**src/rtl/fp_fft_sched_if.sv**
```systemverilog
// Control and sample-memory signals between the radix-2 FFT address scheduler
// (master) and the RAM/twiddle/butterfly datapath it sequences (slave).
interface fp_fft_sched_if #(
  parameter int LOG2N = 3
);
  localparam int TW_W = (LOG2N > 1) ? (LOG2N - 1) : 1;

  logic             start;
  logic             stall;
  logic             busy;
  logic             done;
  logic             rd_en;
  logic [LOG2N-1:0] rd_addr_a;
  logic [LOG2N-1:0] rd_addr_b;
  logic [TW_W-1:0]  tw_addr;
  logic             bfly_valid;
  logic             wr_en;
  logic [LOG2N-1:0] wr_addr_a;
  logic [LOG2N-1:0] wr_addr_b;
  logic [3:0]       stage;

  modport master (
    input  start, stall,
    output busy, done, rd_en, rd_addr_a, rd_addr_b, tw_addr,
           bfly_valid, wr_en, wr_addr_a, wr_addr_b, stage
  );

  modport slave (
    output start, stall,
    input  busy, done, rd_en, rd_addr_a, rd_addr_b, tw_addr,
           bfly_valid, wr_en, wr_addr_a, wr_addr_b, stage
  );
endinterface

```
**src/rtl/fp_fft_sched.sv**
```systemverilog
// In-place radix-2 DIT FFT scheduler: walks stages and butterflies, issues RAM
// reads with twiddle index and replays the addresses PIPE_LAT cycles later as writes.
module fp_fft_sched #(
  parameter int LOG2N    = 3,
  parameter int PIPE_LAT = 2
) (
  input  logic           clk,
  input  logic           rst,
  fp_fft_sched_if.master bus
);
  localparam int                  TW_W       = (LOG2N > 1) ? (LOG2N - 1) : 1;
  localparam logic [LOG2N-1:0]    K_LAST     = LOG2N'((2 ** (LOG2N - 1)) - 1);
  localparam logic [LOG2N-1:0]    K_ONE      = LOG2N'(1'b1);
  localparam logic [3:0]          STAGE_LAST = 4'(LOG2N - 1);
  localparam logic [PIPE_LAT-1:0] VLD_TOP    = PIPE_LAT'(1'b1) << (PIPE_LAT - 1);

  typedef enum logic [1:0] {
    IDLE  = 2'd0,
    RUN   = 2'd1,
    DRAIN = 2'd2,
    DONE  = 2'd3
  } state_t;

  state_t                         state_q, state_d;
  logic [3:0]                     stage_q, stage_d;
  logic [LOG2N-1:0]               k_q, k_d;
  logic [PIPE_LAT-1:0]            vld_q, vld_d;
  logic [PIPE_LAT-1:0][LOG2N-1:0] pa_q, pa_d, pb_q, pb_d;
  logic                           bv_q, bv_d;
  logic                           issue_s, rd_en_s, done_s, last_wr_s;
  logic [LOG2N-1:0]               mask_s, low_s, addr_a_s, addr_b_s;
  logic [TW_W-1:0]                tw_s;

  // Only the final write of the stage is left in flight when the top slot alone is valid.
  assign last_wr_s = (vld_q == VLD_TOP);
  assign rd_en_s   = issue_s & ~rst;

  always_comb begin
    state_d = state_q;
    stage_d = stage_q;
    k_d     = k_q;
    issue_s = 1'b0;
    done_s  = 1'b0;
    case (state_q)
      IDLE: begin
        if (bus.start) begin
          state_d = RUN;
          stage_d = 4'd0;
          k_d     = {LOG2N{1'b0}};
        end else begin
          state_d = IDLE;
        end
      end
      RUN: begin
        if (!bus.stall) begin
          issue_s = 1'b1;
          if (k_q == K_LAST) begin
            state_d = DRAIN;
          end else begin
            k_d = k_q + K_ONE;
          end
        end else begin
          state_d = RUN;
        end
      end
      DRAIN: begin
        if (last_wr_s) begin
          if (stage_q == STAGE_LAST) begin
            state_d = DONE;
          end else begin
            state_d = RUN;
            stage_d = stage_q + 4'd1;
            k_d     = {LOG2N{1'b0}};
          end
        end else begin
          state_d = DRAIN;
        end
      end
      DONE: begin
        done_s  = 1'b1;
        state_d = IDLE;
      end
      default: begin
        state_d = IDLE;
      end
    endcase
  end

  // Butterfly k of stage s pairs (k>>s)*2^(s+1) + (k mod 2^s) with the element 2^s above it.
  always_comb begin
    mask_s   = (K_ONE << stage_q) - K_ONE;
    low_s    = k_q & mask_s;
    addr_a_s = ((k_q >> stage_q) << (stage_q + 4'd1)) | low_s;
    addr_b_s = addr_a_s | (K_ONE << stage_q);
    tw_s     = TW_W'(low_s << (STAGE_LAST - stage_q));
  end

  always_comb begin
    bv_d     = rd_en_s;
    vld_d    = vld_q;
    pa_d     = pa_q;
    pb_d     = pb_q;
    vld_d[0] = rd_en_s;
    pa_d[0]  = addr_a_s;
    pb_d[0]  = addr_b_s;
    for (int i = 1; i < PIPE_LAT; i++) begin
      vld_d[i] = vld_q[i-1];
      pa_d[i]  = pa_q[i-1];
      pb_d[i]  = pb_q[i-1];
    end
  end

  always_ff @(posedge clk) begin
    if (rst) begin
      state_q <= IDLE;
      stage_q <= 4'd0;
      k_q     <= {LOG2N{1'b0}};
      vld_q   <= {PIPE_LAT{1'b0}};
      pa_q    <= {(PIPE_LAT*LOG2N){1'b0}};
      pb_q    <= {(PIPE_LAT*LOG2N){1'b0}};
      bv_q    <= 1'b0;
    end else begin
      state_q <= state_d;
      stage_q <= stage_d;
      k_q     <= k_d;
      vld_q   <= vld_d;
      pa_q    <= pa_d;
      pb_q    <= pb_d;
      bv_q    <= bv_d;
    end
  end

  // Every output is forced low while rst is high, even before the state flops clear.
  assign bus.busy       = ~rst & (state_q != IDLE);
  assign bus.done       = ~rst & done_s;
  assign bus.rd_en      = rd_en_s;
  assign bus.rd_addr_a  = rst ? {LOG2N{1'b0}} : addr_a_s;
  assign bus.rd_addr_b  = rst ? {LOG2N{1'b0}} : addr_b_s;
  assign bus.tw_addr    = rst ? {TW_W{1'b0}} : tw_s;
  assign bus.bfly_valid = ~rst & bv_q;
  assign bus.wr_en      = ~rst & vld_q[PIPE_LAT-1];
  assign bus.wr_addr_a  = rst ? {LOG2N{1'b0}} : pa_q[PIPE_LAT-1];
  assign bus.wr_addr_b  = rst ? {LOG2N{1'b0}} : pb_q[PIPE_LAT-1];
  assign bus.stage      = rst ? 4'd0 : stage_q;
endmodule

```
**src/flat_wrapper.sv**
```systemverilog
// flat-port wrapper written by rule: the top's interface ports become plain ports
module fp_fft_sched_flat 
#(
  parameter int LOG2N    = 3,
  parameter int PIPE_LAT = 2
)
  (clk, rst, bus_start, bus_stall, bus_busy, bus_done, bus_rd_en, bus_rd_addr_a, bus_rd_addr_b, bus_tw_addr, bus_bfly_valid, bus_wr_en, bus_wr_addr_a, bus_wr_addr_b, bus_stage);
  fp_fft_sched_if #(.LOG2N(LOG2N)) bus_i ();
  input  logic clk;
  input  logic rst;
  input wire logic [$bits(bus_i.start)-1:0] bus_start;
  input wire logic [$bits(bus_i.stall)-1:0] bus_stall;
  output wire logic [$bits(bus_i.busy)-1:0] bus_busy;
  output wire logic [$bits(bus_i.done)-1:0] bus_done;
  output wire logic [$bits(bus_i.rd_en)-1:0] bus_rd_en;
  output wire logic [$bits(bus_i.rd_addr_a)-1:0] bus_rd_addr_a;
  output wire logic [$bits(bus_i.rd_addr_b)-1:0] bus_rd_addr_b;
  output wire logic [$bits(bus_i.tw_addr)-1:0] bus_tw_addr;
  output wire logic [$bits(bus_i.bfly_valid)-1:0] bus_bfly_valid;
  output wire logic [$bits(bus_i.wr_en)-1:0] bus_wr_en;
  output wire logic [$bits(bus_i.wr_addr_a)-1:0] bus_wr_addr_a;
  output wire logic [$bits(bus_i.wr_addr_b)-1:0] bus_wr_addr_b;
  output wire logic [$bits(bus_i.stage)-1:0] bus_stage;
  assign bus_i.start = bus_start;
  assign bus_i.stall = bus_stall;
  assign bus_busy = bus_i.busy;
  assign bus_done = bus_i.done;
  assign bus_rd_en = bus_i.rd_en;
  assign bus_rd_addr_a = bus_i.rd_addr_a;
  assign bus_rd_addr_b = bus_i.rd_addr_b;
  assign bus_tw_addr = bus_i.tw_addr;
  assign bus_bfly_valid = bus_i.bfly_valid;
  assign bus_wr_en = bus_i.wr_en;
  assign bus_wr_addr_a = bus_i.wr_addr_a;
  assign bus_wr_addr_b = bus_i.wr_addr_b;
  assign bus_stage = bus_i.stage;
  fp_fft_sched #(.LOG2N(LOG2N), .PIPE_LAT(PIPE_LAT)) u_core (.clk(clk), .rst(rst), .bus(bus_i));
endmodule
```
**config.mk**
```make
export PLATFORM = asap7
export DESIGN_NAME = fp_fft_sched_flat
export DESIGN_NICKNAME = d
export VERILOG_FILES = /design/src/rtl/fp_fft_sched_if.sv /design/src/rtl/fp_fft_sched.sv /design/src/flat_wrapper.sv
export SDC_FILE = /design/constraint.sdc
export NUM_CORES = 1
export LEC_CHECK = 0
export BUFFER_PORTS_ARGS = -buffer_cell BUFx2_ASAP7_75t_R
export CORE_AREA = 1 1 7.1 8.4
export CORNER = TC
export CTS_BUF_LIST = BUFx8_ASAP7_75t_R
export CTS_CLUSTER_DIAMETER = 50
export DETAILED_ROUTE_END_ITERATION = 8
export DIE_AREA = 0 0 8.1 9.4
export GPL_ROUTABILITY_DRIVEN = 0
export PLACE_DENSITY = 0.66
export SYNTH_ARGS = -nofsm -noshare
export SYNTH_HDL_FRONTEND = slang
export SYNTH_SLANG_ARGS = --single-unit
```
**constraint.sdc**
```tcl
# times in ps, capacitances in fF
create_clock -name clk -period 290 [get_ports clk]
set_input_delay 58 -clock clk [delete_from_list [all_inputs] [get_ports clk]]
set_output_delay 58 -clock clk [all_outputs]
set_load 0.5 [all_outputs]
```
==> impl_metrics.tcl, run 1 <==
set metrics [dict create \
    grt_start_max_net_pins 22 \
    grt_setup_unrepaired "yes" \
    fin_util_pct 49.1 \
    min_path_cells 1 \
    r2r_start "u_core.stage_q[1]" \
    fin_ws_ps -4.60 \
    skew_ps 1.83 \
    p_per_area_nw_per_um2 8430 \
    violations "setup timing" \
    critPathMaxFanout 6 \
    power.internal_uw 141 \
    die_w_um 8.10 \
    yosysWarnings 1 \
    seq_area_um2 6.72 \
    dieArea_um2 76.1 \
    total_power_uw 183 \
    cts_buffer_depth 2 \
    maxSlewHeadroom_pct 72.6 \
    grt_pass1_wl_um 492 \
    r2r-end "u_core.stage_q[2]" \
    outcome "finished, violations left" \
    row_count 27 \
    io-pin-count 27 \
    cellLeakagePower_uw 0.0210 \
    postSynthCellCount 132 \
    slew_viol_final 0 \
    ys_seq_area_share_pct 39.9 \
    combPwrFrac_pct 10.2 \
    wire_per_inst_um 1.35 \
    ir_drop_v 0.00248 \
    htree_num_levels 1 \
    seq_power_share_pct 54.0 \
    area_growth_pct 29.0 \
    n_antenna_cell 0 \
    dp_hpwl_um 228 \
    first_global_vias 1142 \
    cts.reportedPaths.clkPinSlew_ps 16 \
    cts_root_buf "BUFx8" \
    p_clk_share_pct 35.8 \
    worstMarginPinSlew_ps 87.8 \
    yosysUniqueCellTypes 27 \
    critPathRequiredTime_ps 232 \
    synth_seq_cells 23 \
    viasPerCell 5.58 \
    totalWireLength_um 302 \
    ant_nets 0 \
    drive_gt1_share_pct 42.6 \
    portBuffers 26 \
    cts_buffers 3 \
    core_um2 44.1 \
    hp-class "flip-flop to flip-flop" \
    synthesis.area_um2 16.8 \
    drt_iter0_drc 9 \
    finalCritPeriodShare_pct 102 \
    syn_avg_cell_area_um2 0.127 \
    syn_nets 136 \
    drc 0 \
    grt_usage_pct 4.94 \
    worstSkewPairLatency_ps 45 \
    nFillCells 233 \
    cts_hold_buffers 0 \
    crit_end "bus_rd_addr_b[1]" \
    fin_crit_ps 295 \
    instances_no_fill 223 \
    multiInputGateArea_um2 8.92 \
    fmax_mhz 3390 \
    p_sw_uw 41.6 \
    startpoint_type "flip-flop" \
    worstSetupStartpoint "u_core.stage_q[1]" \
    vias 1244 \
    setup_violations 2 \
    die_h_um 9.40 \
    synth_ff_type "DFFHQNx1" \
    min_from "u_core.pb_d[5]" \
    switching_share_pct 22.7 \
    cts_tree "built" \
    r2r_cells 6 \
    crit_path_end_kind "output port" \
    cp.arrival_ps 237 \
    drv_cap 0 \
    start_util_pct 38.1 \
    hold_viol_final 0 \
    nets 174 \
    criticalPathCategory "flip-flop to output port" \
    async_flop_share_pct 0 \
    r2r_slack_ps 39 \
    cts.sinks 23 \
    dp_cells 211 \
    overflow 0 \
    first_pass_iters 3 \
]
-- layout by cell type, fill, tap and decap left out, drive strengths merged, types with 3 or more instances in the layout --
cell type / Yosys / final
AO21: 9 / 9
NAND2: 5 / 5
OA21: 10 / 10
AND2: 5 / 5
NOR2: 25 / 25
OR3: 8 / 8
BUF: 8 / 44
AND3: 5 / 5
AOI21: 3 / 3
OA211: 3 / 3
INV: 13 / 14
DFFHQN: 23 / 23
-- power by group through the flow --
stage	registers [uW]	logic (uW)	clock network, uW
2_1_floorplan	101	15.6	0
3_3_place_gp	102	18.3	0
3_5_place_dp	102	18.5	0
4_1_cts	98.8	18.5	66.5
5_1_grt	98.8	19.5	69.0
6_report	98.7	18.6	65.4
-- sequential cells by signal, summed over array words and instances, names as in the netlist --
| signal | count |
|---|---|
| u_core.pa_q | 3 |
| u_core.vld_q | 2 |
| u_core.state_q | 2 |
| u_core.stage_q | 4 |
| u_core.pb_q | 3 |
| u_core.k_q | 3 |
| u_core.pb_d | 3 |
| u_core.pa_d | 3 |
-- kinds of logic (layout without fill, tap and decap cells) --
kind of cell    after synthesis  count (layout)  share of synthesized area, %
buf+inv                      21              58                          7.38
flops                        23              23                          39.9
compound gates               31              31                          20.4
simple gates                 57              57                          32.3
-- metal layers --
layer / vias to the layer above / wire, um / global-route usage (%)
M1: 520 / - / -
M2: 628 / 112 / 9.98
M3: 79 / 148 / 10.4
M4: 17 / 29 / 1.94
M5: 0 / 10 / 1.60
M6: 0 / 0 / 0
M7: - / 0 / 0
-- synth_stat cells, types with 2 or more instances --
master	instances	area share, %
AO21x1	9	4.7
OR3x1	7	3.6
AND5x1	2	1.4
BUFx2	6	2.6
OA211x2	3	2.1
INVx1	13	3.4
NOR2x1	25	13
DFFHQNx1	23	40
AND3x1	5	2.6
NAND2x1	5	2.6
AOI211x1	2	2.1
AND2x2	5	2.6
AOI21x1	3	2.1
OA21x2	10	6.1
AO221x2	2	1.9
-- worst max-delay path, cell delays in order, from the launching register on --
cell and delay (ps):
DFFHQNx1 56, AND3x2 42, AND3x1 32, OA21x2 26, AO21x1 17, BUFx2 17
-- layout make-up --
class,instances,share of cell area [%]
Clock buffer,3,2.42
Clock inverter,1,0.269
Inverter,13,2.69
Multi-Input combinational cell,88,41.2
Sequential cell,23,31.0
Tap cell,54,7.27
Timing Repair Buffer,41,15.1
-- through the flow --
step	hold WS [ps]	worst slack, ps	setup TNS (ps)	area, um2
3_5_place_dp	49.3	16.8	0	20.3
2_1_floorplan	48.9	37.7	0	16.8
4_1_cts	49.5	-4.21	-7.02	21.2
6_report	49.0	-4.60	-7.97	21.7
5_1_grt	51.5	-9.71	-17.7	21.7
3_3_place_gp	48.8	23.9	0	20.3
-- repair_timing --
item | in CTS | in global routing
endpoints found under the hold margin | 0 | 0
gates resized for setup | 4 | 1
endpoints found under the setup margin | 5 | 4
setup buffers | 3 | 5
-- worst min path at each step --
stage                           to
floorplan           u_core.pa_q[3]
global placement    u_core.pb_q[3]
detailed placement  u_core.pa_q[3]
CTS                 u_core.pa_q[5]
global route        u_core.pb_q[5]
finish              u_core.pb_q[5]
Power figures use the tool's default switching activity.
==> run 2: changes to the inputs <==
Settings changed: ABC_AREA set to 1, CORE_AREA 1 1 7.1 8.4 to 1 1 7.9 9.5, DIE_AREA 0 0 8.1 9.4 to 0 0 8.9 10.5, MAX_ROUTING_LAYER set to M5, PLACE_DENSITY 0.66 to 0.65.
==> run 2 against run 1 <==
Compared with the run above:
- the flow still finishes with violations (setup timing)
- flip-flop and latch count unchanged
- sequential power about the same
- combinational power increased by 120%
- die area increased by 23%
- clock-buffer cell count unchanged
- synthesized area increased by 31%
- clock skew increased by 0.44 ps
- final cell count increased by 26%
- power increased by 14%
==> impl_metrics.tcl, run 2 <==
set metrics [dict create \
    outcome "finished, violations left" \
    violations "setup timing" \
    grt_start_max_net_pins 22 \
    crit_top_cell "NOR2x1" \
    slew_viol_final 0 \
    regMostFlops "u_core.stage_q" \
    yosysWarnings 1 \
    crit_path_end_kind "output port" \
    critPathMaxFanout 6 \
    first_pass_iters 2 \
    ys_top_cells_by_count "36 x NOR2x1, 23 x DFFHQNx1, 20 x NAND2x1, 14 x AOI21x1, 12 x OAI21x1" \
    htree_num_levels 1 \
    cts_hold_buffers 0 \
    setup_violations 7 \
    worstSkewPairLatency_ps 45 \
    wire_per_inst_um 1.34 \
    die_h_um 10.5 \
    nFillCells 308 \
    drt_iter0_drc 13 \
    row_count 31 \
    synth_largest_area_cell "DFFHQNx1" \
    cts_buffers 3 \
    viasPerCell 5.25 \
    startpoint_type "flip-flop" \
    hp-class "flip-flop to flip-flop" \
    r2r_cells 6 \
    instances_no_fill 281 \
    maxSlewHeadroom_pct 73.7 \
    postSynthCellCount 171 \
    placed_cell_area_um2 25.7 \
    slowest_stage "DFFHQNx1" \
    totalWireLength_um 377 \
    hold_viol_final 0 \
    critPathRequiredTime_ps 232 \
    synth_top_cell_area_share_pct 30.5 \
    dr_wl_m3_um 188 \
    yosysUniqueCellTypes 30 \
    dp_hpwl_um 302 \
    cts.reportedPaths.clkPinSlew_ps 17 \
    cp_top_family "buffers and inverters" \
    r2r-end "u_core.stage_q[3]" \
    syn_avg_cell_area_um2 0.129 \
    fin_ws_ps -14.0 \
    ir_drop_v 0.00260 \
    ant_nets 0 \
    total_power_uw 208 \
    finalCritPeriodShare_pct 105 \
    io-pin-count 27 \
    worstSetupStartpoint "u_core.stage_q[0]" \
    multiInputGateArea_um2 13.6 \
    syn_nets 175 \
    cts_buffer_depth 2 \
    cts_root_buf "BUFx8" \
    seq_area_um2 6.72 \
    r2r_start "u_core.state_q[0]" \
    largest_reg_flops 4 \
    wl_m2_um 151 \
    start_util_pct 38.3 \
    final_cell_mix "35 x NOR2x1, 31 x BUFx3, 22 x DFFHQNx1" \
    dr_wl_m4_um 24 \
    synthesis.area_um2 22.0 \
    p_per_area_nw_per_um2 7400 \
    fin_area_um2 28.1 \
    n_antenna_cell 0 \
    cts_tree "built" \
    grt_setup_unrepaired "yes" \
    whs_ps 49.0 \
    path_cells "BUFx6f -> INVx6 -> NOR2x1 -> NOR2x1 -> OAI22x1 -> AOI21x1 -> NOR2x1 -> BUFx3" \
    dieArea_um2 93.5 \
    cts.sinks 23 \
    synth_ff_type "DFFHQNx1" \
    cpPeakStageDelay_ps 53 \
    cellLeakagePower_uw 0.0284 \
    fin_crit_ps 304 \
    ys_seq_area_share_pct 30.5 \
    layout_commonest_cell "NOR2x1" \
    grt_pass1_wl_um 641 \
    drv_cap 0 \
    dp_cells 261 \
    overflow 0 \
    die_w_um 8.90 \
    ys_top_cells_by_area "DFFHQNx1 30%, NOR2x1 14%, NAND2x1 8.0%, AOI21x1 7.4%, OAI21x1 6.4%" \
    fin_tns_setup_ps -57.2 \
    vias 1476 \
    skew_ps 2.27 \
    drive_gt1_share_pct 36.5 \
    cp.depth 8 \
    async_flop_share_pct 0 \
    fmax_mhz 3290 \
    core_um2 57.4 \
    criticalPathCategory "flip-flop to output port" \
    worstMarginPinSlew_ps 84.2 \
    synth_seq_cells 23 \
    first_global_vias 1498 \
    cp.arrival_ps 246 \
    crit_end "bus_rd_addr_a[2]" \
    grt_usage_pct 6.93 \
    r2r_slack_ps 45 \
    drc 0 \
    yosysMostFrequentCell "NOR2x1" \
    portBuffers 26 \
    nets 224 \
    cp_num_buf_inv 3 \
    area_growth_pct 27.9 \
]
==> run 2: changes by cell type in the layout (fill, tap and decap cells not counted), moves of 8 or more <==
| cell | delta |
|---|---|
| NOR2x1 | +10 |
| OA21x2 | -9 |
| BUFx3 | +16 |
| NAND2x1 | +13 |
| AOI21x1 | +11 |
| NAND3x1 | +8 |
| OAI21x1 | +12 |
==> run 2: area by class of cell <==
class                      count  share of cell area (%)
multi-input combinational    123                    48.2
sequential                    23                    23.9
timing repair buffer          54                    16.4
tap                           62                    6.42
inverter                      15                    3.06
clock buffer                   3                    1.87
clock inverter                 1                   0.155
==> run 2: worst reg2reg max path: stages (launching register included) <==
cell and delay [ps]:
DFFHQNx1 82, BUFx3 38, AND2x2 28, AOI22x1 34, NOR2x2 24, NAND2x1 22
OAI21x1 12
==> run 2: kinds of logic (layout without fill, tap and decap cells) <==
family                 count (synthesis)  count (layout)  synth area share (%)
AO/OA/AOI/OAI                         34              34                  17.6
XOR/XNOR                               2               2                  1.46
buffers and inverters                 25              73                  9.15
flip-flops                            23              23                  30.5
AND/OR/NAND/NOR                       87              87                  41.4
==> run 2: where the power goes <==
group / switching (uW) / total (uW) / internal [uW] / leakage [uW]
logic: 25.5 / 40.9 / 15.4 / 0.0226
clock network: 29.7 / 65.7 / 36.0 / 0.000742
registers: 3.53 / 102 / 98.0 / 0.00513
==> run 2: how the worst min path moves through the flow <==
| stage | endpoint | startpoint | depth (start not counted) |
|---|---|---|---|
| 2_1_floorplan | u_core.pa_q[3] | u_core.pa_d[3] | 1 |
| 3_3_place_gp | u_core.pb_q[5] | u_core.pb_d[5] | 1 |
| 3_5_place_dp | u_core.pa_q[5] | u_core.pa_d[5] | 1 |
| 4_1_cts | u_core.pa_q[5] | u_core.pa_d[5] | 1 |
| 5_1_grt | u_core.pa_q[5] | u_core.pa_d[5] | 1 |
| 6_report | u_core.pa_q[5] | u_core.pa_d[5] | 1 |
==> run 2: layer usage <==
metal | GRT usage (%) | vias up | share of wire (%)
M2 | 11.2 | 779 | 40
M1 | - | 641 | -
M7 | - | - | 0
M5 | 2.05 | 0 | 3.4
M6 | - | 0 | 0
M4 | 1.07 | 11 | 6.4
M3 | 11.3 | 45 | 50
==> run 2: timing repair <==
action | in CTS | in global routing
setup endpoints to repair | 8 | 8
pin swaps | 7 | 5
setup buffers | 13 | 3
resized for setup | 12 | 1
==> run 2: per-stage QoR <==
stage                     setup slack (ps)  util, %
final                                -14.0     49.0
after CTS                            -19.1     48.5
after detailed placement              16.1     44.7
after global placement                19.1     44.7
after floorplan                       44.4        -
after global routing                 -23.3     49.0
==> run 3: changes to the inputs <==
==> constraint.sdc (replaced) <==
# times in ps, capacitances in fF
create_clock -name clk -period 290 [get_ports clk]
set_input_delay 14.5 -clock clk [delete_from_list [all_inputs] [get_ports clk]]
set_output_delay 14.5 -clock clk [all_outputs]
set_load 0.5 [all_outputs]
==> run 3 against run 2 <==
Compared with the run above:
- the run now ends clean
- register-to-register slack got worse by 4 ps
- sequential power hardly changed
- clock power rose by 0.8%
- utilization down 3.4 points
- largest cell class unchanged
- largest power group unchanged
- highest routed layer unchanged
==> impl_metrics.tcl, run 3 (synthesized netlist as in run 2, its figures left out) <==
set metrics [dict create \
    crit_path_end_kind "output port" \
    criticalPathCategory "flip-flop to output port" \
    grt_use_m3_pct 10.2 \
    fin_util_pct 45.7 \
    vias 1387 \
    portBuffers 26 \
    grtUsagem2_pct 11.4 \
    slew_viol_final 0 \
    dp_hpwl_um 291 \
    final_cell_mix "36 x NOR2x1, 26 x BUFx2, 19 x NAND2x1, 19 x DFFHQNx1, 14 x AOI21x1" \
    placed_cell_area_um2 24.9 \
    hold_viol_final 0 \
    first_global_vias 1360 \
    skew_ps 2.25 \
    totalWireLength_um 355 \
    cts.sinks 23 \
    dr_wl_m4_um 25 \
    htree_num_levels 1 \
    io-pin-count 27 \
    outcome "completed" \
    fin_tns_setup_ps 0 \
    area_growth_pct 19.2 \
    dr_wl_m3_um 176 \
    row_count 31 \
    core_um2 57.4 \
    n_antenna_cell 0 \
    start_util_pct 38.3 \
    ir_drop_v 0.00239 \
    drv_cap 0 \
    die_h_um 10.5 \
    maxSlewHeadroom_pct 66.5 \
    critPathMaxFanout 6 \
    worstSkewPairLatency_ps 46 \
    wl_m2_um 144 \
    overflow 0 \
    die_w_um 8.90 \
    p_per_area_nw_per_um2 7880 \
    critPathRequiredTime_ps 276 \
    setup_violations 0 \
    grt_setup_unrepaired "yes" \
    top_usage_layer "M2" \
    nets 207 \
    startpoint_type "flip-flop" \
    grt_start_max_net_pins 18 \
    drive_gt1_share_pct 32.2 \
    regMostFlops "u_core.stage_q" \
    cts_buffers 3 \
    cts_tree "built" \
    whs_ps 2.13 \
    ant_nets 0 \
    dieArea_um2 93.5 \
    cp.arrival_ps 269 \
    worstMarginPinSlew_ps 107 \
    hp-class "input port to flip-flop" \
    dp_cells 253 \
    instances_no_fill 264 \
    grt_usage_pct 6.66 \
    gr-usage-m4_pct 1.30 \
    wire_per_inst_um 1.34 \
    layout_commonest_cell "NOR2x1" \
    grt_pass1_wl_um 615 \
    fmax_mhz 3530 \
    viasPerCell 5.25 \
    finalCritPeriodShare_pct 97.7 \
    first_pass_iters 3 \
    drc 0 \
    fin_area_um2 26.2 \
    fin_crit_ps 283 \
    drt_iter0_drc 18 \
    cts_buffer_depth 2 \
    largest_reg_flops 4 \
    cts.reportedPaths.clkPinSlew_ps 17 \
    cts_root_buf "BUFx8" \
    cellLeakagePower_uw 0.0239 \
]
run 3: cell count changes in the layout (fill, tap and decap cells not counted), sizes merged:
cell  change
BUF      -17
run 3: worst max-delay path: stages, from the launching register on:
cell and delay, ps:
DFFHQNx2 79, BUFx3 32, NOR2x1 12, NOR2x1 15, OAI22x1 19, AOI21x1 28, OAI21x1 16, BUFx2 21
run 3: repair_timing:
action                                  4_1_cts  5_1_grt
pin swaps                                     0        1
resized for setup                             3        2
hold endpoints to repair                      0        0
hold buffers                                  0        0
setup buffers                                 3        4
endpoints found under the setup margin        5        4
run 3: cell type report:
type	instances	area (um2)
Clock inverter	1	0.0583
Sequential cell	23	6.77
Multi-Input combinational cell	123	13.3
Fill cell	313	31.2
Tap cell	62	1.81
Inverter	15	0.860
Timing Repair Buffer	37	2.86
Clock buffer	3	0.525
run 3: stage by stage:
step | power, uW | setup WS (ps)
finish | 207 | 6.73
floorplan | 139 | 81.5
detailed placement | 143 | 33.0
global route | 213 | -0.615
global placement | 143 | 38.1
CTS | 207 | 5.01
run 3: final timing paths:
| path | cells after the start | end | start | slack [ps] |
|---|---|---|---|---|
| max reg2reg | 6 | u_core.stage_q[0] | u_core.state_q[0] | 41 |
| min | 2 | u_core.k_q[1] | rst | 2 |
| min reg2reg | 1 | u_core.pb_q[5] | u_core.pb_d[5] | 49 |
| max | 7 | bus_rd_addr_b[1] | u_core.stage_q[0] | 7 |
run 3: per-layer routing:
| metal | up-vias | share of wire, % |
|---|---|---|
| M7 | - | 0 |
| M6 | 0 | 0 |
| M5 | 0 | 2.5 |
| M4 | 11 | 7.0 |
| M3 | 48 | 50 |
| M2 | 721 | 41 |
| M1 | 607 | - |
run 3: where the power goes:
part | total, uW | switching (uW) | internal, uW
clock | 66.2 | 30.0 | 36.2
combinational | 37.3 | 23.5 | 13.8
sequential | 103 | 5.07 | 97.9
